## config.mk

```make
export PLATFORM = ihp-sg13g2
export DESIGN_NAME = fifo_axis_reader
export DESIGN_NICKNAME = d
export VERILOG_FILES = /design/src/rtl/fifo_stream_pkg.sv /design/src/rtl/stream_out_buffer.sv /design/src/rtl/fifo_axis_reader.sv
export SDC_FILE = /design/constraint.sdc
export NUM_CORES = 1
export LEC_CHECK = 0
export BUFFER_PORTS_ARGS = -buffer_cell sg13g2_buf_4
export CORE_MARGIN = 24
export CORE_UTILIZATION = 30
export DETAILED_ROUTE_END_ITERATION = 12
export GPL_TIMING_DRIVEN = 0
export PLACE_DENSITY = 0.6
export SLEW_MARGIN = 20
export SYNTH_ARGS = -nofsm -noshare
export SYNTH_HDL_FRONTEND = slang
export SYNTH_SLANG_ARGS = --single-unit
```

## constraint.sdc

```tcl
create_clock -name clk -period 1.1 [get_ports clk]
set_input_delay 0.055 -clock clk [delete_from_list [all_inputs] [get_ports clk]]
set_output_delay 0.055 -clock clk [all_outputs]
set_load 0.03 [all_outputs]
```

## src/rtl/fifo_stream_pkg.sv

```systemverilog
// Shared widths and helpers for the FIFO-to-AXI-Stream drain path.
package fifo_stream_pkg;

  localparam int PKT_COUNT_W = 16;

  // Bits needed to index n distinct values; never narrower than one bit.
  function automatic int clog2_min1(input int n);
    int w;
    w = 0;
    while ((1 << w) < n) begin
      w++;
    end
    return (w < 1) ? 1 : w;
  endfunction

endpackage

```

## src/rtl/stream_out_buffer.sv

```systemverilog
// Small circular output buffer feeding the stream master; tvalid/tdata come
// straight from the buffer registers so the stream never sees raw FIFO data.
module stream_out_buffer
  import fifo_stream_pkg::*;
#(
  parameter int DATA_WIDTH = 32,
  parameter int DEPTH      = 2
) (
  input  logic                              clk,
  input  logic                              reset,
  input  logic                              push,
  input  logic [DATA_WIDTH-1:0]             push_data,
  input  logic                              pop_ready,
  output logic [clog2_min1(DEPTH + 1)-1:0]  occ,
  output logic                              tvalid,
  output logic [DATA_WIDTH-1:0]             tdata
);

  localparam int PTR_W = clog2_min1(DEPTH);
  localparam int OCC_W = clog2_min1(DEPTH + 1);

  logic [DATA_WIDTH-1:0] mem_reg [DEPTH];
  logic [PTR_W-1:0]      wr_ptr_reg, wr_ptr_next;
  logic [PTR_W-1:0]      rd_ptr_reg, rd_ptr_next;
  logic [OCC_W-1:0]      occ_reg, occ_next;
  logic                  pop;

  function automatic logic [PTR_W-1:0] ptr_inc(input logic [PTR_W-1:0] p);
    return (p == PTR_W'(DEPTH - 1)) ? '0 : p + PTR_W'(1);
  endfunction

  assign tvalid = (occ_reg != '0);
  assign pop    = tvalid & pop_ready;
  assign occ    = occ_reg;
  assign tdata  = tvalid ? mem_reg[rd_ptr_reg] : '0;

  always_comb begin
    wr_ptr_next = wr_ptr_reg;
    rd_ptr_next = rd_ptr_reg;
    occ_next    = occ_reg;
    if (push) begin
      wr_ptr_next = ptr_inc(wr_ptr_reg);
    end
    if (pop) begin
      rd_ptr_next = ptr_inc(rd_ptr_reg);
    end
    case ({push, pop})
      2'b10:   occ_next = occ_reg + OCC_W'(1);
      2'b01:   occ_next = occ_reg - OCC_W'(1);
      default: occ_next = occ_reg;
    endcase
  end

  always_ff @(posedge clk) begin
    if (reset) begin
      wr_ptr_reg <= '0;
      rd_ptr_reg <= '0;
      occ_reg    <= '0;
    end else begin
      wr_ptr_reg <= wr_ptr_next;
      rd_ptr_reg <= rd_ptr_next;
      occ_reg    <= occ_next;
    end
  end

  // Storage carries no reset; occupancy alone decides what is valid.
  always_ff @(posedge clk) begin
    if (push) begin
      mem_reg[wr_ptr_reg] <= push_data;
    end
  end

  // Upstream credit accounting must make a push into a full buffer impossible.
  always_ff @(posedge clk) begin
    if (!reset) begin
      assert (!(push && !pop && (occ_reg == OCC_W'(DEPTH))));
    end
  end

endmodule

```

## src/rtl/fifo_axis_reader.sv

```systemverilog
// Drains a fixed-latency FIFO read port into an AXI-Stream master with
// credit-based read issue and optional fixed-length tlast framing.
module fifo_axis_reader
  import fifo_stream_pkg::*;
#(
  parameter int DATA_WIDTH   = 32,
  parameter int READ_LATENCY = 1,
  parameter int OBUF_DEPTH   = READ_LATENCY + 1,
  parameter int EMPTY_LAG    = 1,
  parameter int PKT_LEN      = 0
) (
  input  logic                   clk,
  input  logic                   reset,
  output logic                   fifo_rd_en,
  input  logic [DATA_WIDTH-1:0]  fifo_rd_data,
  input  logic                   fifo_empty,
  output logic [DATA_WIDTH-1:0]  m_axis_tdata,
  output logic                   m_axis_tvalid,
  input  logic                   m_axis_tready,
  output logic                   m_axis_tlast,
  output logic                   busy,
  output logic [PKT_COUNT_W-1:0] pkt_count
);

  localparam int   OCC_W  = clog2_min1(OBUF_DEPTH + 1);
  localparam logic LAG_EN = (EMPTY_LAG != 0);

  logic [READ_LATENCY-1:0] inflight_reg, inflight_next;
  logic [OCC_W-1:0]        inflight;
  logic [OCC_W-1:0]        occ;
  logic [OCC_W:0]          credit_sum;
  logic                    capture;

  always_comb begin
    inflight = '0;
    for (int i = 0; i < READ_LATENCY; i++) begin
      inflight = inflight + OCC_W'(inflight_reg[i]);
    end
  end

  // Every outstanding read already owns a buffer slot, so a capture always fits.
  // With a lagging empty flag, skip the cycle right after a strobe.
  assign credit_sum = {1'b0, occ} + {1'b0, inflight};
  assign fifo_rd_en = ~reset & ~fifo_empty
                    & (credit_sum < (OCC_W + 1)'(OBUF_DEPTH))
                    & ~(LAG_EN & inflight_reg[0]);

  assign inflight_next = (inflight_reg << 1) | READ_LATENCY'(fifo_rd_en);
  assign capture       = inflight_reg[READ_LATENCY-1];

  always_ff @(posedge clk) begin
    if (reset) begin
      inflight_reg <= '0;
    end else begin
      inflight_reg <= inflight_next;
    end
  end

  stream_out_buffer #(
    .DATA_WIDTH (DATA_WIDTH),
    .DEPTH      (OBUF_DEPTH)
  ) u_obuf (
    .clk       (clk),
    .reset     (reset),
    .push      (capture & ~reset),
    .push_data (fifo_rd_data),
    .pop_ready (m_axis_tready),
    .occ       (occ),
    .tvalid    (m_axis_tvalid),
    .tdata     (m_axis_tdata)
  );

  assign busy = (occ != '0) | (inflight != '0);

  generate
    if (PKT_LEN > 0) begin : g_framing
      localparam int BEAT_W = clog2_min1(PKT_LEN);

      logic [BEAT_W-1:0]      beat_reg, beat_next;
      logic [PKT_COUNT_W-1:0] pkt_count_reg, pkt_count_next;
      logic                   handshake;
      logic                   last_beat;

      always_comb begin
        last_beat      = (beat_reg == BEAT_W'(PKT_LEN - 1));
        handshake      = m_axis_tvalid & m_axis_tready;
        beat_next      = beat_reg;
        pkt_count_next = pkt_count_reg;
        if (handshake) begin
          if (last_beat) begin
            beat_next      = '0;
            pkt_count_next = pkt_count_reg + PKT_COUNT_W'(1);
          end else begin
            beat_next = beat_reg + BEAT_W'(1);
          end
        end
      end

      always_ff @(posedge clk) begin
        if (reset) begin
          beat_reg      <= '0;
          pkt_count_reg <= '0;
        end else begin
          beat_reg      <= beat_next;
          pkt_count_reg <= pkt_count_next;
        end
      end

      assign m_axis_tlast = last_beat & m_axis_tvalid;
      assign pkt_count    = pkt_count_reg;
    end else begin : g_no_framing
      assign m_axis_tlast = 1'b0;
      assign pkt_count    = '0;
    end
  endgenerate

endmodule

```

==> results of run 1 <==
==> logic make-up after synthesis <==
group / Yosys count / share of synthesized area [%]
simple gates: 79 / 10.9
flops: 70 / 56.0
mux: 66 / 19.6
buf+inv: 37 / 7.53
compound gates: 35 / 5.19
xor+xnor: 2 / 0.474
other cells: 2 / 0.237
==> worst min-delay path by stage <==
stage	cells past startpoint	slack, ns	endpoint
floorplan	1	0.11	flip-flop
global placement	2	0.19	capture
detailed placement	2	0.19	capture
CTS	4	0.008	u_obuf.occ[1]
global route	4	0.008	u_obuf.occ[1]
finish	4	0.02	u_obuf.occ[1]
==> where the power goes <==
group	internal (mW)	switching [mW]
combinational	0.772	0.475
sequential	4.27	0.218
clock	2.20	0.910
==> metal layers <==
layer / up-vias / wire [um] / global-route usage (%)
Metal5: - / 0 / 0
Metal4: 0 / 75 / 0
Metal3: 14 / 6220 / 9.01
Metal2: 1101 / 7710 / 12.9
Metal1: 1425 / - / -
==> critical path: cells and delay by family (launching register included) <==
kind	cells	cell delay, ns
AO/OA/AOI/OAI	1	0.09
flip-flops	1	0.21
buffers and inverters	4	0.35
AND/OR/NAND/NOR	1	0.09
==> cell type report <==
| class | count | area share (%) |
|---|---|---|
| Buffer | 33 | 5.01 |
| Clock buffer | 17 | 7.21 |
| Clock inverter | 10 | 0.523 |
| Inverter | 2 | 0.105 |
| Multi-Input combinational cell | 182 | 23.4 |
| Sequential cell | 70 | 33.0 |
| Tie cell | 87 | 6.07 |
| Timing Repair Buffer | 139 | 24.7 |
==> cells in the mapped netlist (2+ instances only) <==
master / instances / area share [%]
a21oi_1: 34 / 5.0
buf_16: 3 / 2.2
nor2_1: 5 / 0.59
buf_8: 5 / 1.9
nand2b_1: 34 / 5.0
nor4_1: 3 / 0.53
nor2b_2: 2 / 0.41
mux2_2: 3 / 0.98
inv_1: 2 / 0.18
mux2_1: 63 / 19
dfrbpq_1: 70 / 56
buf_1: 27 / 3.2
nand2_1: 32 / 3.8
==> metrics by stage <==
stage | TNS (ns) | cells | instance area (sq um)
6_report | 0 | 540 | 10400
5_1_grt | -1.48 | 540 | 10400
4_1_cts | -0.218 | 537 | 10000
3_5_place_dp | -21.44 | 463 | 7880
3_3_place_gp | -0.615 | 446 | 7760
2_1_floorplan | 0 | 376 | 6740
==> what timing repair did <==
action,4_1_cts,5_1_grt
pin swaps,16,13
resized for setup,101,48
endpoints found under the setup margin,96,85
hold endpoints to repair,69,0
hold buffers,35,0
setup buffers,15,3
==> flow_summary_export.csv, run 1 <==
group,metric,value,unit
run_status,status,"finished, violations left",
run_status,violations,"fanout limit",
finish,largest_register_ffs,64,
worst_setup_path,crit_top_cell,"buf_8",
place,dp.final_hpwl,10.6,mm
route,wl_per_cell,25.9,um
cts,clock_path_buffers,2,
sta,max-slew-margin-rel,93.1,%
floorplan,fp.coreArea,19900,sq um
route,drtAntennaViolNets,0,
floorplan,die_w,191,um
floorplan,die_h,191,um
place,port_buffers,70,
grt,grt_usage,5.39,%
worst_setup_path,endpoint_kind,"output port",
route,vias,2540,
grt,grt_pass1_vias,2894,
finish,final_core_util,52.2,%
worst_setup_path,r2r-start,"capture",
floorplan,die_area,36400,sq um
cts,cts_sinks,70,
sta,rsz0062_at_grt,"true",
worst_setup_path,crit_path_start_kind,"flip-flop",
route,wirelength,14.0,mm
route,firstDrtPassIters,4,
floorplan,io_pins,88,
cts,clkTransAtPathRegs,0.03,ns
finish,drive_above_1_share,33.9,%
worst_setup_path,r2r_slack,0.04,ns
sta,min_period,1.10,ns
sta,worst_pin_slew,0.172,ns
worst_setup_path,cp.arrival,1.04,ns
cts,numCtsBuffers,17,
finish,area_growth,69.8,%
place,dp_slack,-0.432,ns
synth,synth_warnings,1,
synth,netlist_area,6120,sq um
grt,grt_pass1_wl,21.1,mm
power_and_ir_drop,leakagePower,711,nW
sta,hold-worst-slack,0.0216,ns
finish,n_fill_cell,1084,
synth,postSynthAreaPerCell,21.0,sq um
place,gp_congestion,0.515,
sta,final-max-slew-violation-count,0,
grt,antenna_found_initial,0,
floorplan,rows,37,
route,drc,0,
cts,cts_root_buf,"buf_8",
floorplan,initial_core_util,30.7,%
sta,fmax,913,MHz
cts,htreeDepth,4,
grt,grt_max_degree,17,
floorplan,nWellTaps,0,
route,vias_per_cell,4.70,
synth,yosys.cell_types.count,21,
power_and_ir_drop,power_density,850,nW/um^2
sta,fanout_violations,1,
sta,skew,0.00322,ns
worst_setup_path,crit_type,"flip-flop to output port",
power_and_ir_drop,vdd_drop_max,9.09,mV
synth,yosysSeqAreaShare,56.0,%
synth,synth-main-ff-cell,"dfrbpq_1",
cts,cts_tree,"built",
job,max-cap-violations,0,
power_and_ir_drop,finalPower,8.84,mW
sta,finalHoldViolCount,0,
worst_setup_path,critPathSlowestCell,"dfrbpq_2",
finish,diodes,0,
finish,multiInputGateArea,2430,sq um
hold_path,hold_class,"input port to flip-flop",
sta,setup_viol,0,
route,drtIter0Drc,53,
worst_setup_path,regToRegEndpoint,"u_obuf.mem_reg[0][8]",
finish,layout_common_cells,"70 x tiehi, 66 x dfrbpq_1, 63 x mux2_1",
worst_setup_path,crit_end,"m_axis_tdata[26]",
sta,worst_slack,0.00423,ns
finish,final_common_cell,"tiehi",
synth,synthCells,291,
finish,layout.nets,568,
worst_setup_path,worstPathRequired,1.04,ns
worst_setup_path,rr_worst_depth,7,
worst_setup_path,path_max_fanout,8,
worst_setup_path,crit_chain,"buf_8 -> buf_8 -> buf_16 -> nand2b_1 -> a21oi_2 -> buf_8",
worst_setup_path,cpPeakStageDelay,0.21,ns
hold_path,hp-start,"m_axis_tready",
synth,ys_ff_latch,70,
finish,regArea,3440,sq um
cts,worstSkewPairLatency,0.29,ns
sta,fin_crit_sh,99.6,%
grt,grt_overflow,0,
Power figures use the tool's default switching activity.
==> run 2: changes to the inputs <==
--- a/config.mk
+++ b/config.mk
@@ -7,10 +7,10 @@
 export LEC_CHECK = 0
 export BUFFER_PORTS_ARGS = -buffer_cell sg13g2_buf_4
 export CORE_MARGIN = 24
-export CORE_UTILIZATION = 30
+export CORE_UTILIZATION = 54
 export DETAILED_ROUTE_END_ITERATION = 12
 export GPL_TIMING_DRIVEN = 0
-export PLACE_DENSITY = 0.6
+export PLACE_DENSITY = 0.92
 export SLEW_MARGIN = 20
 export SYNTH_ARGS = -nofsm -noshare
 export SYNTH_HDL_FRONTEND = slang
==> run 2 against run 1 <==
Against the previous run:
- the run ends with fanout limit, setup timing unresolved
- sequential power rose by 1%
- critical path type unchanged
- combinational power increased by 6%
- global-route usage up 3.7 points
- power fell by 12%
- core utilization up 40 points
- maximum frequency decreased by 12%
- wire length increased by 33%
- die area is 34% lower
- cell count grew 1.1%
==> flow_summary_export.csv, run 2 (synthesis gave the netlist of run 1 again) <==
group,metric,value,unit
floorplan,die_h,154,um
grt,grt_overflow,0,
place,port_buffers,70,
floorplan,rows,27,
sta,min_period,1.24,ns
finish,final_core_util,92.2,%
worst_setup_path,cp.arrival,1.18,ns
worst_setup_path,worstPathRequired,1.04,ns
cts,clock_path_buffers,2,
route,vias_per_cell,5.71,
route,drtIter0Drc,335,
place,gp_congestion,0.539,
route,drc,0,
sta,max-slew-margin-rel,92.1,%
cts,htreeDepth,4,
run_status,violations,"fanout limit, setup timing",
cts,cts_sinks,70,
power_and_ir_drop,power_density,780,nW/um^2
hold_path,hold_class,"input port to flip-flop",
sta,setup_viol,41,
floorplan,die_area,23900,sq um
route,vias,3118,
place,place_area,7880,sq um
power_and_ir_drop,leakagePower,187,nW
worst_setup_path,path_max_fanout,8,
grt,grt_max_degree,17,
sta,finalHoldViolCount,0,
sta,fanout_violations,1,
place,dp.final_hpwl,10.2,mm
route,wirelength,18.6,mm
finish,regArea,3440,sq um
grt,grt_pass1_vias,3009,
sta,fin_crit_sh,113,%
finish,final_common_cell,"tiehi",
floorplan,nWellTaps,0,
cts,numCtsBuffers,17,
finish,multiInputGateArea,2420,sq um
floorplan,initial_core_util,56.6,%
sta,fmax,808,MHz
floorplan,fp.coreArea,10800,sq um
finish,layout_common_cells,"70 x tiehi, 66 x dfrbpq_1, 63 x mux2_1",
floorplan,die_w,154,um
sta,worst_pin_slew,0.197,ns
sta,rsz0062_at_grt,"true",
floorplan,io_pins,88,
cts,cts_root_buf,"buf_4",
finish,largest_register_ffs,64,
grt,grt_pass1_wl,23.6,mm
power_and_ir_drop,finalPower,7.79,mW
worst_setup_path,crit_path_start_kind,"flip-flop",
finish,layout.nets,574,
cts,clkTransAtPathRegs,0.03,ns
finish,n_fill_cell,229,
power_and_ir_drop,vdd_drop_max,13.7,mV
sta,skew,0.00560,ns
finish,diodes,0,
sta,finalSetupTns,-2.02,ns
worst_setup_path,endpoint_kind,"output port",
sta,worst_slack,-0.138,ns
place,dp_slack,-0.414,ns
run_status,status,"finished, violations left",
job,max-cap-violations,0,
route,firstDrtPassIters,4,
route,wl_per_cell,34.1,um
finish,area_growth,63.0,%
grt,antenna_found_initial,0,
cts,worstSkewPairLatency,0.34,ns
finish,drive_above_1_share,32.6,%
worst_setup_path,crit_type,"flip-flop to output port",
finish,final_area,9980,sq um
route,drtAntennaViolNets,0,
cts,cts_tree,"built",
grt,grt_usage,9.10,%
sta,final-max-slew-violation-count,0,
run 2: cell types whose count changed in the layout (fill, tap and decap cells not counted), moves of 2 or more:
| cell | delta |
|---|---|
| nand2b_2 | +3 |
| a21oi_1 | +5 |
| nand2_2 | -4 |
| buf_1 | +6 |
| a21oi_2 | -5 |
| nand2_1 | +4 |
| buf_2 | +2 |
| buf_4 | +5 |
| buf_16 | -17 |
| buf_8 | +9 |
| nand2b_1 | -3 |
run 2: where the power goes:
part	internal, mW	switching [mW]
Clock	1.12	0.780
Sequential	4.26	0.290
Combinational	0.755	0.577
run 2: repair_timing:
item                                   4_1_cts  5_1_grt
pin swaps                                   13       11
gates cloned                                 0        0
setup endpoints to repair                   97       77
endpoints found under the hold margin       70        0
resized for setup                           99       39
hold buffers                                36        0
setup buffers                               13        9
run 2: metal layers:
metal   vias up  GRT usage (%)  wire length [um]
Metal1     1451              -                 -
Metal2     1510           25.7             10300
Metal3      157           12.2              6800
Metal4        0          0.134              1520
Metal5        -              0                 0
run 2: cell type report:
cell class	count	share of cell area (%)
tie	87	6.32
buffer	33	4.78
inverter	2	0.164
timing repair buffer	145	25.6
clock buffer	17	3.93
sequential	70	34.4
clock inverter	10	0.545
multi-input combinational	182	24.2
run 2: stage by stage:
step                      hold WS [ns]  cells
after floorplan                  0.111    376
after global placement           0.187    446
after detailed placement         0.194    463
after CTS                        0.240    537
after global routing             0.244    546
final                            0.263    546
run 2: worst paths after layout:
check	slack, ns	end	cells after the start	from
setup reg to reg	-0.04	u_obuf.mem_reg[0][16]	7	capture
hold / removal	0.26	u_obuf.rd_ptr_reg	3	reset
setup / recovery	-0.14	m_axis_tdata[26]	6	flip-flop
hold reg to reg	0.32	u_obuf.mem_reg[0][0]	1	u_obuf.mem_reg[0][0]
run 2: critical path, cell delays in order (launching register included):
cell      delay, ns
dfrbpq_2       0.22
buf_8          0.10
buf_2          0.10
buf_8          0.10
nand2_1        0.08
a21oi_2        0.12
buf_8          0.11
==> run 3: changes to the inputs <==
--- a/config.mk
+++ b/config.mk
@@ -5,12 +5,14 @@
 export SDC_FILE = /design/constraint.sdc
 export NUM_CORES = 1
 export LEC_CHECK = 0
+export ABC_CLOCK_PERIOD_IN_PS = 1100
 export BUFFER_PORTS_ARGS = -buffer_cell sg13g2_buf_4
 export CORE_MARGIN = 24
 export CORE_UTILIZATION = 54
 export DETAILED_ROUTE_END_ITERATION = 12
 export GPL_TIMING_DRIVEN = 0
 export PLACE_DENSITY = 0.92
+export REMOVE_ABC_BUFFERS = 1
 export SLEW_MARGIN = 20
 export SYNTH_ARGS = -nofsm -noshare
 export SYNTH_HDL_FRONTEND = slang
==> run 3 against run 2 <==
Against the previous run:
- the run still ends with fanout limit, setup timing unresolved
- sequential share of layout area is 2.0 points higher
- via count is 16% lower
- core utilization is 5.1 points lower
- critical path depth is 2 lower
- clock power down 3%
- largest power group unchanged
- die area unchanged
- worst hold slack got worse by 0.0018 ns
- register-to-register slack better by 0.09 ns
- sequential power is 1% lower
==> flow_summary_export.csv, run 3 (synthesis gave the netlist of run 1 again) <==
group,metric,value,unit
worst_setup_path,worstPathRequired,1.04,ns
job,max-cap-violations,0,
floorplan,die_h,154,um
power_and_ir_drop,power_density,802,nW/um^2
worst_setup_path,cpPeakStageDelay,0.21,ns
finish,drive_above_1_share,31.6,%
sta,hold-worst-slack,0.261,ns
cts,clock_path_buffers,2,
cts,cts_sinks,70,
sta,fin_crit_sh,102,%
floorplan,fp.coreArea,10800,sq um
route,wirelength,14.4,mm
sta,worst_slack,-0.0238,ns
worst_setup_path,critPathSlowestCell,"buf_2",
sta,fmax,890,MHz
cts,worstSkewPairLatency,0.33,ns
place,port_buffers,70,
cts,clkTransAtPathRegs,0.03,ns
worst_setup_path,crit_type,"flip-flop to output port",
worst_setup_path,path_max_fanout,8,
worst_setup_path,endpoint_kind,"output port",
cts,htreeDepth,4,
sta,max-slew-margin-rel,89.5,%
worst_setup_path,rr_worst_depth,5,
finish,final_common_cell,"tiehi",
hold_path,whs_endpoint,"u_obuf.wr_ptr_reg",
finish,stdcell_count,507,
floorplan,die_area,23900,sq um
finish,n_fill_cell,303,
power_and_ir_drop,leakagePower,203,nW
grt,grt_max_degree,17,
worst_setup_path,crit_chain,"nor2_2 -> buf_2 -> nand2b_1 -> buf_4",
worst_setup_path,regToRegEndpoint,"u_obuf.mem_reg[1][28]",
sta,min_period,1.12,ns
run_status,violations,"fanout limit, setup timing",
sta,final-max-slew-violation-count,0,
finish,diodes,0,
worst_setup_path,r2r_slack,0.05,ns
power_and_ir_drop,vdd_drop_max,8.06,mV
hold_path,whs_path_depth,3,
route,drtAntennaViolNets,0,
sta,finalSetupTns,-0.0584,ns
place,gp_congestion,0.521,
floorplan,rows,27,
sta,fanout_violations,1,
floorplan,initial_core_util,56.6,%
place,dp.cells,438,
route,vias_per_cell,5.19,
worst_setup_path,cp.arrival,1.07,ns
finish,layout_common_cells,"70 x tiehi, 67 x dfrbpq_1, 63 x mux2_1",
hold_path,hp-start,"reset",
floorplan,nWellTaps,0,
finish,largest_register_ffs,64,
worst_setup_path,path_buf_inv,2,
run_status,status,"finished, violations left",
route,vias,2631,
floorplan,io_pins,88,
place,dp_slack,-0.0924,ns
grt,grt_usage,7.68,%
route,wl_per_cell,28.3,um
cts,cts_tree,"built",
grt,grt_overflow,0,
floorplan,die_w,154,um
cts,cts_root_buf,"buf_4",
grt,antenna_found_initial,0,
sta,worst_pin_slew,0.264,ns
worst_setup_path,r2r-start,"capture",
worst_setup_path,cp_top_family,"buffers and inverters",
grt,grt_pass1_vias,2717,
route,firstDrtPassIters,4,
sta,setup_viol,3,
hold_path,hold_class,"input port to flip-flop",
finish,area_growth,53.9,%
cts,numCtsBuffers,17,
worst_setup_path,crit_path_start_kind,"flip-flop",
sta,finalHoldViolCount,0,
grt,grt_pass1_wl,19.9,mm
sta,skew,0.00291,ns
finish,layout.nets,535,
place,dp.final_hpwl,9.48,mm
route,drc,0,
route,drtIter0Drc,147,
sta,rsz0062_at_grt,"true",
[run 3: metrics by stage]
step           cell area (sq um)  power (mW)  utilization (%)
6_report                    9430        7.56             87.1
5_1_grt                     9430        7.82             87.1
4_1_cts                     8830        7.38             81.5
3_5_place_dp                7500        5.41             69.3
3_3_place_gp                7310        5.33             67.5
2_1_floorplan               6290        5.06                -
[run 3: layout make-up]
class | count | area [sq um] | share of cell area (%)
Clock buffer | 17 | 392 | 4.16
Sequential cell | 70 | 3430 | 36.4
Tie cell | 87 | 631 | 6.70
Timing Repair Buffer | 139 | 2490 | 26.4
Clock inverter | 10 | 54.4 | 0.577
Multi-Input combinational cell | 182 | 2410 | 25.6
Inverter | 2 | 10.9 | 0.115
[run 3: how the worst max path moves through the flow]
| stage | end | depth (start not counted) | startpoint | slack (ns) |
|---|---|---|---|---|
| 6_report | busy | 4 | u_obuf.occ[1] | -0.02 |
| 3_3_place_gp | m_axis_tdata[1] | 3 | u_obuf.occ[1] | -0.71 |
| 2_1_floorplan | u_obuf.mem_reg[0][4] | 3 | capture | -0.27 |
| 3_5_place_dp | u_obuf.mem_reg[0][4] | 5 | capture | -0.09 |
| 4_1_cts | m_axis_tdata[5] | 5 | flip-flop | -0.03 |
| 5_1_grt | m_axis_tdata[16] | 5 | flip-flop | -0.08 |
[run 3: worst min-delay path, delay by kind of cell]
| family | cells | cell delay [ns] |
|---|---|---|
| buffers and inverters | 2 | 0.47 |
| AND/OR/NAND/NOR | 1 | 0.04 |
[run 3: timing repair]
action,CTS,global route
hold endpoints to repair,69,0
setup buffers,3,4
pin swaps,3,28
setup endpoints to repair,65,67
hold buffers,36,0
gates resized for setup,55,73
[run 3: routing by layer]
| layer | track usage [%] | vias to the layer above | routed length (um) |
|---|---|---|---|
| Metal4 | 0 | 0 | 365 |
| Metal3 | 10.2 | 51 | 5210 |
| Metal2 | 21.9 | 1214 | 8790 |
| Metal5 | 0 | - | 0 |
| Metal1 | - | 1366 | - |
[run 3: power breakdown]
| part | switching, mW | internal, mW |
|---|---|---|
| combinational | 0.503 | 0.710 |
| clock | 0.726 | 1.12 |
| sequential | 0.239 | 4.26 |
| total | 1.47 | 6.09 |
